==> config.mk <==
export PLATFORM = ihp-sg13g2
export DESIGN_NAME = pipe_stage_buf
export DESIGN_NICKNAME = d
export VERILOG_FILES = /design/src/rtl/pipe_stage_buf_pkg.sv /design/src/rtl/pipe_entry_reg.sv /design/src/rtl/pipe_stage_buf.sv
export SDC_FILE = /design/constraint.sdc
export NUM_CORES = 1
export LEC_CHECK = 0
export ABC_AREA = 1
export BUFFER_PORTS_ARGS = -buffer_cell sg13g2_buf_1
export CAP_MARGIN = 20
export CORE_ASPECT_RATIO = 0.6
export CORE_MARGIN = 35
export CORE_UTILIZATION = 30
export CTS_BUF_LIST = sg13g2_buf_8
export DETAILED_ROUTE_END_ITERATION = 10
export HOLD_SLACK_MARGIN = 0.03
export PLACE_DENSITY = 0.49
export SETUP_SLACK_MARGIN = 0.15
export SLEW_MARGIN = 15
export SYNTH_ARGS = -nofsm -noshare
export SYNTH_HDL_FRONTEND = slang
export SYNTH_SLANG_ARGS = --single-unit
==> constraint.sdc <==
create_clock -name clk -period 2.3 [get_ports clk]
set_input_delay 0.115 -clock clk [delete_from_list [all_inputs] [get_ports clk]]
set_output_delay 0.115 -clock clk [all_outputs]
set_load 0.005 [all_outputs]
==> src/rtl/pipe_stage_buf_pkg.sv <==
// Shared definitions for the two-entry pipeline stage buffer: default widths,
// the bubble instruction and the packed shape of one held stage entry.
package pipe_stage_buf_pkg;

    localparam int PSB_DATA_W = 16;
    localparam int PSB_PC_W   = 16;

    // Instruction presented downstream whenever no entry is valid.
    localparam logic [PSB_DATA_W-1:0] PSB_NOP_INSTR = 16'h0000;

    // One held stage entry at the default widths.
    typedef struct packed {
        logic                  valid;
        logic [PSB_DATA_W-1:0] instr;
        logic [PSB_PC_W-1:0]   pc;
        logic [PSB_PC_W-1:0]   next_pc;
    } stage_entry_t;

    // Number of held entries from the two valid bits.
    function automatic logic [1:0] occ_count(input logic a, input logic b);
        return {1'b0, a} + {1'b0, b};
    endfunction

endpackage

==> src/rtl/pipe_entry_reg.sv <==
// One stage-entry register: valid bit plus instruction and PC fields.
// Reset and clear both zero the whole entry so no stale data survives;
// clear wins over load so a kill always empties the slot.
module pipe_entry_reg
    import pipe_stage_buf_pkg::*;
#(
    parameter int DATA_W = PSB_DATA_W,
    parameter int PC_W   = PSB_PC_W
) (
    input  logic              clk,
    input  logic              rst,
    input  logic              i_load,
    input  logic              i_clear,
    input  logic [DATA_W-1:0] i_instr,
    input  logic [PC_W-1:0]   i_pc,
    input  logic [PC_W-1:0]   i_next_pc,
    output logic              o_valid,
    output logic [DATA_W-1:0] o_instr,
    output logic [PC_W-1:0]   o_pc,
    output logic [PC_W-1:0]   o_next_pc
);

    logic              r_valid;
    logic [DATA_W-1:0] r_instr;
    logic [PC_W-1:0]   r_pc;
    logic [PC_W-1:0]   r_next_pc;

    // Entry state: reset > clear > load > hold.
    always_ff @(posedge clk) begin
        if (rst || i_clear) begin
            r_valid   <= 1'b0;
            r_instr   <= '0;
            r_pc      <= '0;
            r_next_pc <= '0;
        end else if (i_load) begin
            r_valid   <= 1'b1;
            r_instr   <= i_instr;
            r_pc      <= i_pc;
            r_next_pc <= i_next_pc;
        end
    end

    assign o_valid   = r_valid;
    assign o_instr   = r_instr;
    assign o_pc      = r_pc;
    assign o_next_pc = r_next_pc;

endmodule

==> src/rtl/pipe_stage_buf.sv <==
// Two-entry pipeline stage buffer (main + skid). Main drives the outputs;
// skid catches the one entry that can arrive while main is stalled. in_ready
// is a flop, so upstream never sees a combinational path from out_ready.
module pipe_stage_buf
    import pipe_stage_buf_pkg::*;
#(
    parameter int                DATA_W    = PSB_DATA_W,
    parameter int                PC_W      = PSB_PC_W,
    parameter logic [DATA_W-1:0] NOP_INSTR = DATA_W'(PSB_NOP_INSTR)
) (
    input  logic              clk,
    input  logic              rst,
    input  logic              flush,
    input  logic              in_valid,
    output logic              in_ready,
    input  logic [DATA_W-1:0] in_instr,
    input  logic [PC_W-1:0]   in_pc,
    input  logic [PC_W-1:0]   in_next_pc,
    output logic              out_valid,
    input  logic              out_ready,
    output logic [DATA_W-1:0] out_instr,
    output logic [PC_W-1:0]   out_pc,
    output logic [PC_W-1:0]   out_next_pc,
    output logic [1:0]        occ
);

    // Slot 0 is main, slot 1 is skid.
    localparam int MAIN = 0;
    localparam int SKID = 1;

    logic              w_load     [2];
    logic              w_clear    [2];
    logic [DATA_W-1:0] w_d_instr  [2];
    logic [PC_W-1:0]   w_d_pc     [2];
    logic [PC_W-1:0]   w_d_npc    [2];
    logic              w_q_valid  [2];
    logic [DATA_W-1:0] w_q_instr  [2];
    logic [PC_W-1:0]   w_q_pc     [2];
    logic [PC_W-1:0]   w_q_npc    [2];

    logic       r_in_ready;
    logic [1:0] r_occ;

    logic w_in_xfer;
    logic w_main_leave;
    logic w_main_from_skid;
    logic w_main_from_in;
    logic w_skid_from_in;
    logic w_main_valid_next;
    logic w_skid_valid_next;

    assign w_in_xfer    = in_valid & r_in_ready;
    assign w_main_leave = w_q_valid[MAIN] & out_ready;

    // Main refills from skid first (oldest entry), else from the input when
    // it is empty or being vacated with nothing waiting behind it.
    assign w_main_from_skid = w_main_leave & w_q_valid[SKID];
    assign w_main_from_in   = w_in_xfer &
                              (~w_q_valid[MAIN] | (w_main_leave & ~w_q_valid[SKID]));
    // Input goes to skid whenever main stays (or is refilled from skid).
    assign w_skid_from_in   = w_in_xfer & w_q_valid[MAIN] &
                              (~w_main_leave | w_q_valid[SKID]);

    assign w_main_valid_next = w_main_from_skid | w_main_from_in |
                               (w_q_valid[MAIN] & ~w_main_leave);
    assign w_skid_valid_next = w_skid_from_in | (w_q_valid[SKID] & ~w_main_leave);

    // Slot controls; a slot is cleared whenever it will hold nothing.
    assign w_load[MAIN]    = w_main_from_skid | w_main_from_in;
    assign w_clear[MAIN]   = flush | ~w_main_valid_next;
    assign w_d_instr[MAIN] = w_main_from_skid ? w_q_instr[SKID] : in_instr;
    assign w_d_pc[MAIN]    = w_main_from_skid ? w_q_pc[SKID]    : in_pc;
    assign w_d_npc[MAIN]   = w_main_from_skid ? w_q_npc[SKID]   : in_next_pc;

    assign w_load[SKID]    = w_skid_from_in;
    assign w_clear[SKID]   = flush | ~w_skid_valid_next;
    assign w_d_instr[SKID] = in_instr;
    assign w_d_pc[SKID]    = in_pc;
    assign w_d_npc[SKID]   = in_next_pc;

    generate
        for (genvar gi = 0; gi < 2; gi++) begin : g_entry
            pipe_entry_reg #(
                .DATA_W (DATA_W),
                .PC_W   (PC_W)
            ) u_entry (
                .clk       (clk),
                .rst       (rst),
                .i_load    (w_load[gi]),
                .i_clear   (w_clear[gi]),
                .i_instr   (w_d_instr[gi]),
                .i_pc      (w_d_pc[gi]),
                .i_next_pc (w_d_npc[gi]),
                .o_valid   (w_q_valid[gi]),
                .o_instr   (w_q_instr[gi]),
                .o_pc      (w_q_pc[gi]),
                .o_next_pc (w_q_npc[gi])
            );
        end
    endgenerate

    // Registered handshake and occupancy, tracking the slots' next state.
    always_ff @(posedge clk) begin
        if (rst || flush) begin
            r_in_ready <= 1'b1;
            r_occ      <= 2'd0;
        end else begin
            r_in_ready <= ~w_skid_valid_next;
            r_occ      <= occ_count(w_main_valid_next, w_skid_valid_next);
        end
    end

    assign in_ready    = r_in_ready;
    assign occ         = r_occ;
    assign out_valid   = w_q_valid[MAIN];
    assign out_instr   = w_q_valid[MAIN] ? w_q_instr[MAIN] : NOP_INSTR;
    assign out_pc      = w_q_valid[MAIN] ? w_q_pc[MAIN]    : '0;
    assign out_next_pc = w_q_valid[MAIN] ? w_q_npc[MAIN]   : '0;

endmodule

[Yosys cells after proc, flatten, opt, wreduce, memory -nomap -nowiden]
Index checks and enable logic that the tools add are counted.
Word-level totals
  bits in registers: 101
  latch bits: 0
  bits in writable memories: 0
  bits in read-only memories: 0
  input port bits: 53
  output and inout port bits: 52
  logic and storage cells: 41
  memories kept: 0
Cells by class
  add/subtract/negate cells: 1
  $mul: 0
  div/mod/pow operators: 0
  magnitude comparators: 0
  equality and inequality tests: 0
  shift-type cells: 0
  mux-type cells: 6
  bitwise gates (word level): 21
  reduce and logical (&&, ||, !) cells: 3
Operators by type and width (count)
  16-bit two-way mux: 6
  1-bit bitwise AND: 9
  1-bit OR: 7
  1-bit NOT: 5
  1-bit logical OR: 3
  1-bit by 1-bit adder with 2-bit output: 1

[Depth between registers and ports, before layout]
Gate-level depths: netlist (run 1).
  word-level depth: 9
  gate-level depth with buffers: 10
  depth with buffers taken out: 8

[By module]
A second synthesis (run 1) with hierarchy kept.
Unflattened totals
  cell total of the unflattened synthesis: 901
  area total of the unflattened synthesis: 11345.4 um^2
By module, submodules not included
  pipe_entry_reg: times used 2, cells each 358, area each 4668.5 um^2, seq. area each 2400.5 um^2
  pipe_stage_buf: times used 1, cells each 185, area each 2008.5 um^2, seq. area each 147.0 um^2

[Least setup slack after synthesis (run 1)]
OpenSTA, ideal clock, no wires.
  kind: register to register
  from: reg g_entry[0].u_entry.r_valid
  to: reg g_entry[0].u_entry.r_next_pc[0]
  setup time: 0.118 ns
  arrival time: 0.830 ns
  data required time: 2.182 ns
  slack: 1.352 ns
  cell stages (with the launch flop): 9
  path buffers: 4
  clock period less this slack: 0.948 ns
  cells stage by stage: dfrbpq_1 buf_8 nand3_1 buf_8 nor2b_2 buf_8 buf_4 nor2_1 nor2_1
On the way
  longest elaborated chain between the ends: 9
  elaborated cells on any way between the ends: 14
  those cells by class: 1 x mux; 12 x bitwise; 1 x reduce/logical
RTL lines
  from (decl): line pipe_entry_reg.sv:23  | logic r_valid;
  from (signal assigned): line pipe_entry_reg.sv:31  | r_valid <= 1'b0;
  from (signal assigned): line pipe_entry_reg.sv:36  | r_valid <= 1'b1;
  1-bit bitwise AND: line pipe_stage_buf.sv:53  | assign w_main_leave = w_q_valid[MAIN] & out_ready;
  1-bit bitwise AND: line pipe_stage_buf.sv:59  | (~w_q_valid[MAIN] | (w_main_leave & ~w_q_valid[SKID]));
  1-bit OR: line pipe_stage_buf.sv:59
  1-bit bitwise AND: line pipe_stage_buf.sv:58  | assign w_main_from_in = w_in_xfer &
  1-bit OR: line pipe_stage_buf.sv:64, pipe_stage_buf.sv:69
  1-bit OR: line pipe_stage_buf.sv:64  | assign w_main_valid_next = w_main_from_skid | w_main_from_in |
  1-bit NOT: line pipe_stage_buf.sv:70  | assign w_clear[MAIN] = flush | ~w_main_valid_next;
  1-bit OR: line pipe_stage_buf.sv:70
  1-bit logical OR: line pipe_entry_reg.sv:30  | if (rst || i_clear) begin
  to (signal assigned): line pipe_entry_reg.sv:39  | r_next_pc <= i_next_pc;
  to (decl): line pipe_entry_reg.sv:26  | logic [PC_W-1:0] r_next_pc;
Several ways; a longest one is shown, not always the timed one.
A chain may end at the register's enable or synchronous reset.

[Worst setup path after layout (run 1)]
  from: reg g_entry[0].u_entry.r_valid
  to: reg g_entry[0].u_entry.r_instr[5]
On the way
  longest elaborated chain between the ends: 9
  elaborated cells on any way between the ends: 14
  those cells by class: 1 x mux; 12 x bitwise; 1 x reduce/logical
RTL lines
  1-bit bitwise AND: line pipe_stage_buf.sv:53
  1-bit bitwise AND: line pipe_stage_buf.sv:59
  1-bit OR: line pipe_stage_buf.sv:59
  1-bit bitwise AND: line pipe_stage_buf.sv:58
  1-bit OR: line pipe_stage_buf.sv:64, pipe_stage_buf.sv:69
  1-bit OR: line pipe_stage_buf.sv:64
  1-bit NOT: line pipe_stage_buf.sv:70
  1-bit OR: line pipe_stage_buf.sv:70
  1-bit logical OR: line pipe_entry_reg.sv:30
  to (signal assigned): line pipe_entry_reg.sv:37  | r_instr <= i_instr;
  to (decl): line pipe_entry_reg.sv:24  | logic [DATA_W-1:0] r_instr;
Several ways; a longest one is shown, not always the timed one.

==> flow_metrics.env, run 1 <==
export IMPL_arrival_ps=1770
export IMPL_critPathBufInv=5
export IMPL_crit_end="g_entry[0].u_entry.o_instr[5]"
export IMPL_post_drt_via_cell_ratio=4.77
export IMPL_setup_tns_ps=0
export IMPL_drv_fanout=1
export IMPL_clock_root_buffer="buf_8"
export IMPL_clk_path_buf_depth=2
export IMPL_cts_buffers=17
export IMPL_fmax_mhz=603
export IMPL_antenna_found_initial=0
export IMPL_path_cells="buf_1 -> nand3_1 -> buf_1 -> buf_1 -> buf_1 -> buf_1 -> o21ai_1 -> nor2_1 -> nor2_1"
export IMPL_synth_yosys_seq_area_share=0.476
export IMPL_diodes=0
export IMPL_worstPathMaxFanout=8
export IMPL_critPathLaunch="g_entry[0].u_entry.o_valid"
export IMPL_yosys_top_cells_area="dfrbpq_1 (48%), nand2_1 (17%), inv_1 (7.7%)"
export IMPL_post_route_util=0.363
export IMPL_cpMostUsedCell="buf_1"
export IMPL_p_leak_nw=1340
export IMPL_drive_above_1_share=0.0246
export IMPL_drc=0
export IMPL_ir_drop_mv=4.35
export IMPL_worstMarginPinSlew_ps=288
export IMPL_area_growth_pct=17.1
export IMPL_io_pins=105
export IMPL_rr_worst_depth=9
export IMPL_period_share=0.721
export IMPL_portBuffers=104
export IMPL_first_global_vias=5443
export IMPL_cts_resized=0
export IMPL_tap_cells=0
export IMPL_crit_cells=9
export IMPL_rows=37
export IMPL_core_area_sq_um=33600
export IMPL_die_y_microns=214
export IMPL_slew_violations=0
export IMPL_vias=5039
export IMPL_powerDensity_nw_per_um2=298
export IMPL_ys_types=17
export IMPL_reg2reg_from="g_entry[0].u_entry.o_valid"
export IMPL_layoutNonFillerInstCount=1057
export IMPL_avgSynthCellArea_sq_um=12.9
export IMPL_final_min_clock_period_ps=1660
export IMPL_grt_pass1_wl_microns=35500
export IMPL_wirelength_microns=23000
export IMPL_violations="fanout limit"
export IMPL_max_slew_margin=0.885
export IMPL_synth_seq_cells=101
export IMPL_clock_sinks=101
export IMPL_yosysWarnings=1
export IMPL_placed_cells=1029
export IMPL_cpMaxStageDelayCell="nand3_1"
export IMPL_critical_path_class="reg -> reg"
export IMPL_track_usage=0.0462
export IMPL_hpwl_microns=18900
export IMPL_start_util=0.310
export IMPL_dieArea_sq_um=66500
export IMPL_nFillCells=2339
export IMPL_clk_latency_ps=240
export IMPL_skew_ps=6.80
export IMPL_clkTransAtPathRegs_ps=40
export IMPL_grt_setup_unrepaired="no"
export IMPL_grt_start_max_net_pins=17
export IMPL_ant_nets=0
export IMPL_grt_overflow=0
export IMPL_cp_start_kind="flop"
export IMPL_die_w_microns=310
export IMPL_yosysTopAreaCell="dfrbpq_1"
export IMPL_routabilityCongestion=0.507
export IMPL_final_hold_viol_count=0
export IMPL_cts_tree="built"
export IMPL_r2r_end="g_entry[0].u_entry.o_instr[5]"
export IMPL_yosysTopAreaCellShare=0.476
export IMPL_cpPeakStageDelay_ps=300
export IMPL_first_iter_violations=160
export IMPL_crit_family="buffers and inverters"
export IMPL_nets=1101
export IMPL_cp_required_ps=2420
export IMPL_cts_hold_buffers=0
export IMPL_htreeDepth=4
export IMPL_syn_inst=805
export IMPL_status="finished with violations"
export IMPL_setup_violations_final=0
export IMPL_cts_setup_buffers=0
export IMPL_rrSetupSlack_ps=640
export IMPL_hold_path_class="in -> reg"
export IMPL_end_kind="flop"
export IMPL_synth_area_sq_um=10400
export IMPL_routedWlPerCell_microns=21.8
export IMPL_max_cap_violations=0
export IMPL_drt_first_pass_iters=5
[Yosys cell counts]
cell type  instances
nand2_1          244
buf_4             19
tiehi              1
dfrbpq_1         101
and2_1             1
nand2_2            2
nor2b_2            2
nand3_1           50
inv_1            148
buf_8              9
buf_1              9
a21oi_1           50
nor2_1            99
inv_2              2
o21ai_1           49
nand2b_2           1
buf_2             18
[area by class of cell]
class	instances	area, sq um	area share
Timing Repair Buffer	179	1310	0.107
Clock buffer	17	401	0.0329
Sequential cell	101	4950	0.406
Clock inverter	11	59.9	0.00492
Inverter	150	820	0.0673
Multi-Input combinational cell	498	3910	0.321
Tie cell	101	733	0.0602
[power breakdown]
group	internal [mW]	total [mW]	switching (mW)
combinational	0.0635	0.191	0.127
sequential	2.40	2.41	0.00821
clock	0.554	1.03	0.475
total	3.02	3.63	0.610
[kinds of logic after synthesis]
group / count (synthesis) / share of synthesized area
AO/OA/AOI/OAI: 99 / 0.0863
flip-flops: 101 / 0.476
AND/OR/NAND/NOR: 399 / 0.290
other: 1 / 0.000698
buffers and inverters: 205 / 0.148
[placed cells by master, fill, tap and decap left out, drive strengths merged, types with 2 or more instances in the layout]
master,n
nor2b,2
inv,161
dfrbpq,101
nand2,246
a21oi,50
o21ai,49
buf,196
tiehi,101
nand3,50
nor2,99
[how the worst min path moves through the flow]
stage | cells after the start | from | end | slack (ps)
2_1_floorplan | 2 | in_next_pc[1] | g_entry[1].u_entry.o_next_pc[1] | 230
3_3_place_gp | 2 | g_entry[1].u_entry.o_pc[15] | g_entry[1].u_entry.o_pc[15] | 290
3_5_place_dp | 2 | g_entry[1].u_entry.o_pc[9] | g_entry[1].u_entry.o_pc[9] | 290
4_1_cts | 3 | in_pc[0] | g_entry[1].u_entry.o_pc[0] | 40
5_1_grt | 3 | in_next_pc[1] | g_entry[1].u_entry.o_next_pc[1] | 50
6_report | 3 | in_next_pc[1] | g_entry[1].u_entry.o_next_pc[1] | 70
[through the flow]
stage | power [mW] | hold WS, ps | setup WS, ps | area, sq um
floorplan | 2.57 | 226 | 1350 | 11100
global placement | 2.63 | 291 | 721 | 11700
detailed placement | 2.63 | 292 | 648 | 11700
CTS | 3.68 | 40.7 | 642 | 12200
global route | 3.77 | 53.4 | 446 | 12200
finish | 3.63 | 69.7 | 642 | 12200
[flip-flops by register name, summed over array words and instances (netlist names)]
| signal | flops |
|---|---|
| g_entry.u_entry.o_instr | 32 |
| g_entry.u_entry.o_next_pc | 32 |
| g_entry.u_entry.o_pc | 32 |
| g_entry.u_entry.o_valid | 2 |
| in_ready | 1 |
| occ | 2 |
[layer usage]
metal	vias up	wire length [microns]	track usage	share of wire
Metal5	-	0	0	0
Metal4	0	60	0	0.0026
Metal3	14	11100	0.0831	0.48
Metal2	2158	11900	0.104	0.52
Metal1	2867	-	-	-
[tightest hold or removal path, stage by stage]
cell and delay, ps:
buf_1 60, nand2_1 40, a21oi_1 50
No activity file was read; power rests on OpenSTA's default activity.
==> inputs of run 2 (changes only) <==
- clock period: 2.3 -> 1.7 ns (I/O delays scaled with it)
==> flow_metrics.env, run 2 (synthesized netlist as in run 1, its figures left out) <==
export IMPL_status="finished with violations"
export IMPL_violations="fanout limit"
export IMPL_arrival_ps=1250
export IMPL_drive_above_1_share=0.0355
export IMPL_wl_metal2_microns=11900
export IMPL_powerDensity_nw_per_um2=398
export IMPL_portBuffers=104
export IMPL_post_drt_via_cell_ratio=4.69
export IMPL_grt_pass1_wl_microns=35400
export IMPL_drt_first_pass_iters=4
export IMPL_rrSetupSlack_ps=440
export IMPL_antenna_found_initial=0
export IMPL_r2r_end="g_entry[0].u_entry.o_next_pc[2]"
export IMPL_nets=1115
export IMPL_wirelength_microns=23300
export IMPL_cts_buffers=17
export IMPL_final_hold_viol_count=0
export IMPL_rr_worst_depth=9
export IMPL_max_slew_margin=0.908
export IMPL_cpPeakStageDelay_ps=240
export IMPL_critPathLaunch="g_entry[0].u_entry.o_valid"
export IMPL_fmax_mhz=750
export IMPL_routabilityCongestion=0.505
export IMPL_start_util=0.310
export IMPL_nFillCells=2331
export IMPL_p_leak_nw=1330
export IMPL_hpwl_microns=19000
export IMPL_dieArea_sq_um=66500
export IMPL_area_growth_pct=19.3
export IMPL_clk_path_buf_depth=2
export IMPL_clk_latency_ps=230
export IMPL_io_pins=105
export IMPL_period_share=0.784
export IMPL_cpMostUsedCell="buf_1"
export IMPL_htreeDepth=4
export IMPL_reg2reg_from="g_entry[0].u_entry.o_valid"
export IMPL_first_iter_violations=115
export IMPL_grt_setup_unrepaired="no"
export IMPL_cts_tree="built"
export IMPL_hold_path_class="in -> reg"
export IMPL_rows=37
export IMPL_grt_start_max_net_pins=17
export IMPL_dp_slack_ps=444
export IMPL_grt_overflow=0
export IMPL_dr_wl_metal4_microns=11
export IMPL_path_cells="buf_1 -> buf_2 -> buf_1 -> nand2_1 -> inv_1 -> buf_1"
export IMPL_cts_setup_buffers=0
export IMPL_clkTransAtPathRegs_ps=40
export IMPL_die_y_microns=214
export IMPL_clock_root_buffer="buf_8"
export IMPL_core_area_sq_um=33600
export IMPL_vias=5021
export IMPL_drc=0
export IMPL_ir_drop_mv=8.74
export IMPL_skew_ps=5.76
export IMPL_worstPathMaxFanout=8
export IMPL_track_usage=0.0463
export IMPL_die_w_microns=310
export IMPL_final_min_clock_period_ps=1330
export IMPL_crit_family="buffers and inverters"
export IMPL_crit_end="out_next_pc[12]"
export IMPL_critPathBufInv=5
export IMPL_setup_tns_ps=0
export IMPL_setup_ws_ps=367
export IMPL_first_global_vias=5393
export IMPL_setup_violations_final=0
export IMPL_wl_metal3_microns=11400
export IMPL_drv_fanout=1
export IMPL_cp_required_ps=1620
export IMPL_final_cell_mix="nand2_1 (244), buf_1 (171), inv_1 (159)"
export IMPL_cp_start_kind="flop"
export IMPL_crit_cells=6
export IMPL_worstMarginPinSlew_ps=231
export IMPL_slew_violations=0
export IMPL_tap_cells=0
export IMPL_cpMaxStageDelayCell="dfrbpq_1"
export IMPL_ant_nets=0
export IMPL_diodes=0
export IMPL_end_kind="output pin"
export IMPL_critical_path_class="reg -> out"
export IMPL_max_cap_violations=0
export IMPL_routedWlPerCell_microns=21.8
export IMPL_clock_sinks=101
export IMPL_layout_commonest_cell="nand2_1"
run 2: layout make-up:
cell class,instances,area (sq um),area share
clock buffers,17,401,0.0323
clock inverters,11,59.9,0.00482
inverters,150,820,0.0661
multi-input cells,498,3910,0.315
flip-flops and latches,101,4950,0.399
tie cells,101,733,0.0590
repair buffers,193,1540,0.124
run 2: timing repair:
item,4_1_cts,5_1_grt
resized for setup,0,1
hold endpoints to repair,7,1
hold buffers,7,1
endpoints found under the setup margin,0,6
run 2: report_power, final:
group | internal (mW) | switching [mW] | total, mW
clock | 0.750 | 0.651 | 1.40
sequential | 3.25 | 0.0111 | 3.26
combinational | 0.101 | 0.176 | 0.277
run 2: worst min-delay path by stage:
| stage | startpoint | depth (start not counted) | slack (ps) | end |
|---|---|---|---|---|
| finish | in_pc[14] | 3 | 50 | g_entry[1].u_entry.o_pc[14] |
| global route | in_pc[10] | 3 | 30 | g_entry[1].u_entry.o_pc[10] |
| CTS | in_pc[12] | 3 | 30 | g_entry[1].u_entry.o_pc[12] |
| detailed placement | in_pc[13] | 3 | 280 | g_entry[1].u_entry.o_pc[13] |
| global placement | in_pc[13] | 3 | 280 | g_entry[1].u_entry.o_pc[13] |
| floorplan | in_next_pc[1] | 2 | 200 | g_entry[1].u_entry.o_next_pc[1] |
run 2: per-stage QoR:
stage	utilization	cells	hold WS [ps]	instance area (sq um)	total power, mW
after floorplan	-	905	196	11100	3.48
after global placement	0.352	1035	282	11800	3.57
after detailed placement	0.352	1035	278	11800	3.57
after CTS	0.369	1070	30.2	12400	4.99
after global routing	0.370	1071	31.1	12400	5.12
final	0.370	1071	47.5	12400	4.94
run 2: tightest hold or removal path: cells and delay by family:
| kind | cells | cell delay, ps |
|---|---|---|
| buf+inv | 1 | 60 |
| compound gates | 1 | 60 |
| simple gates | 1 | 40 |
run 2: per-layer routing:
| metal | part of all wire | vias up | global-route usage |
|---|---|---|---|
| Metal5 | 0 | - | 0 |
| Metal3 | 0.49 | 2 | 0.0863 |
| Metal1 | - | 2899 | - |
| Metal4 | 0.00047 | 0 | 0 |
| Metal2 | 0.51 | 2120 | 0.100 |
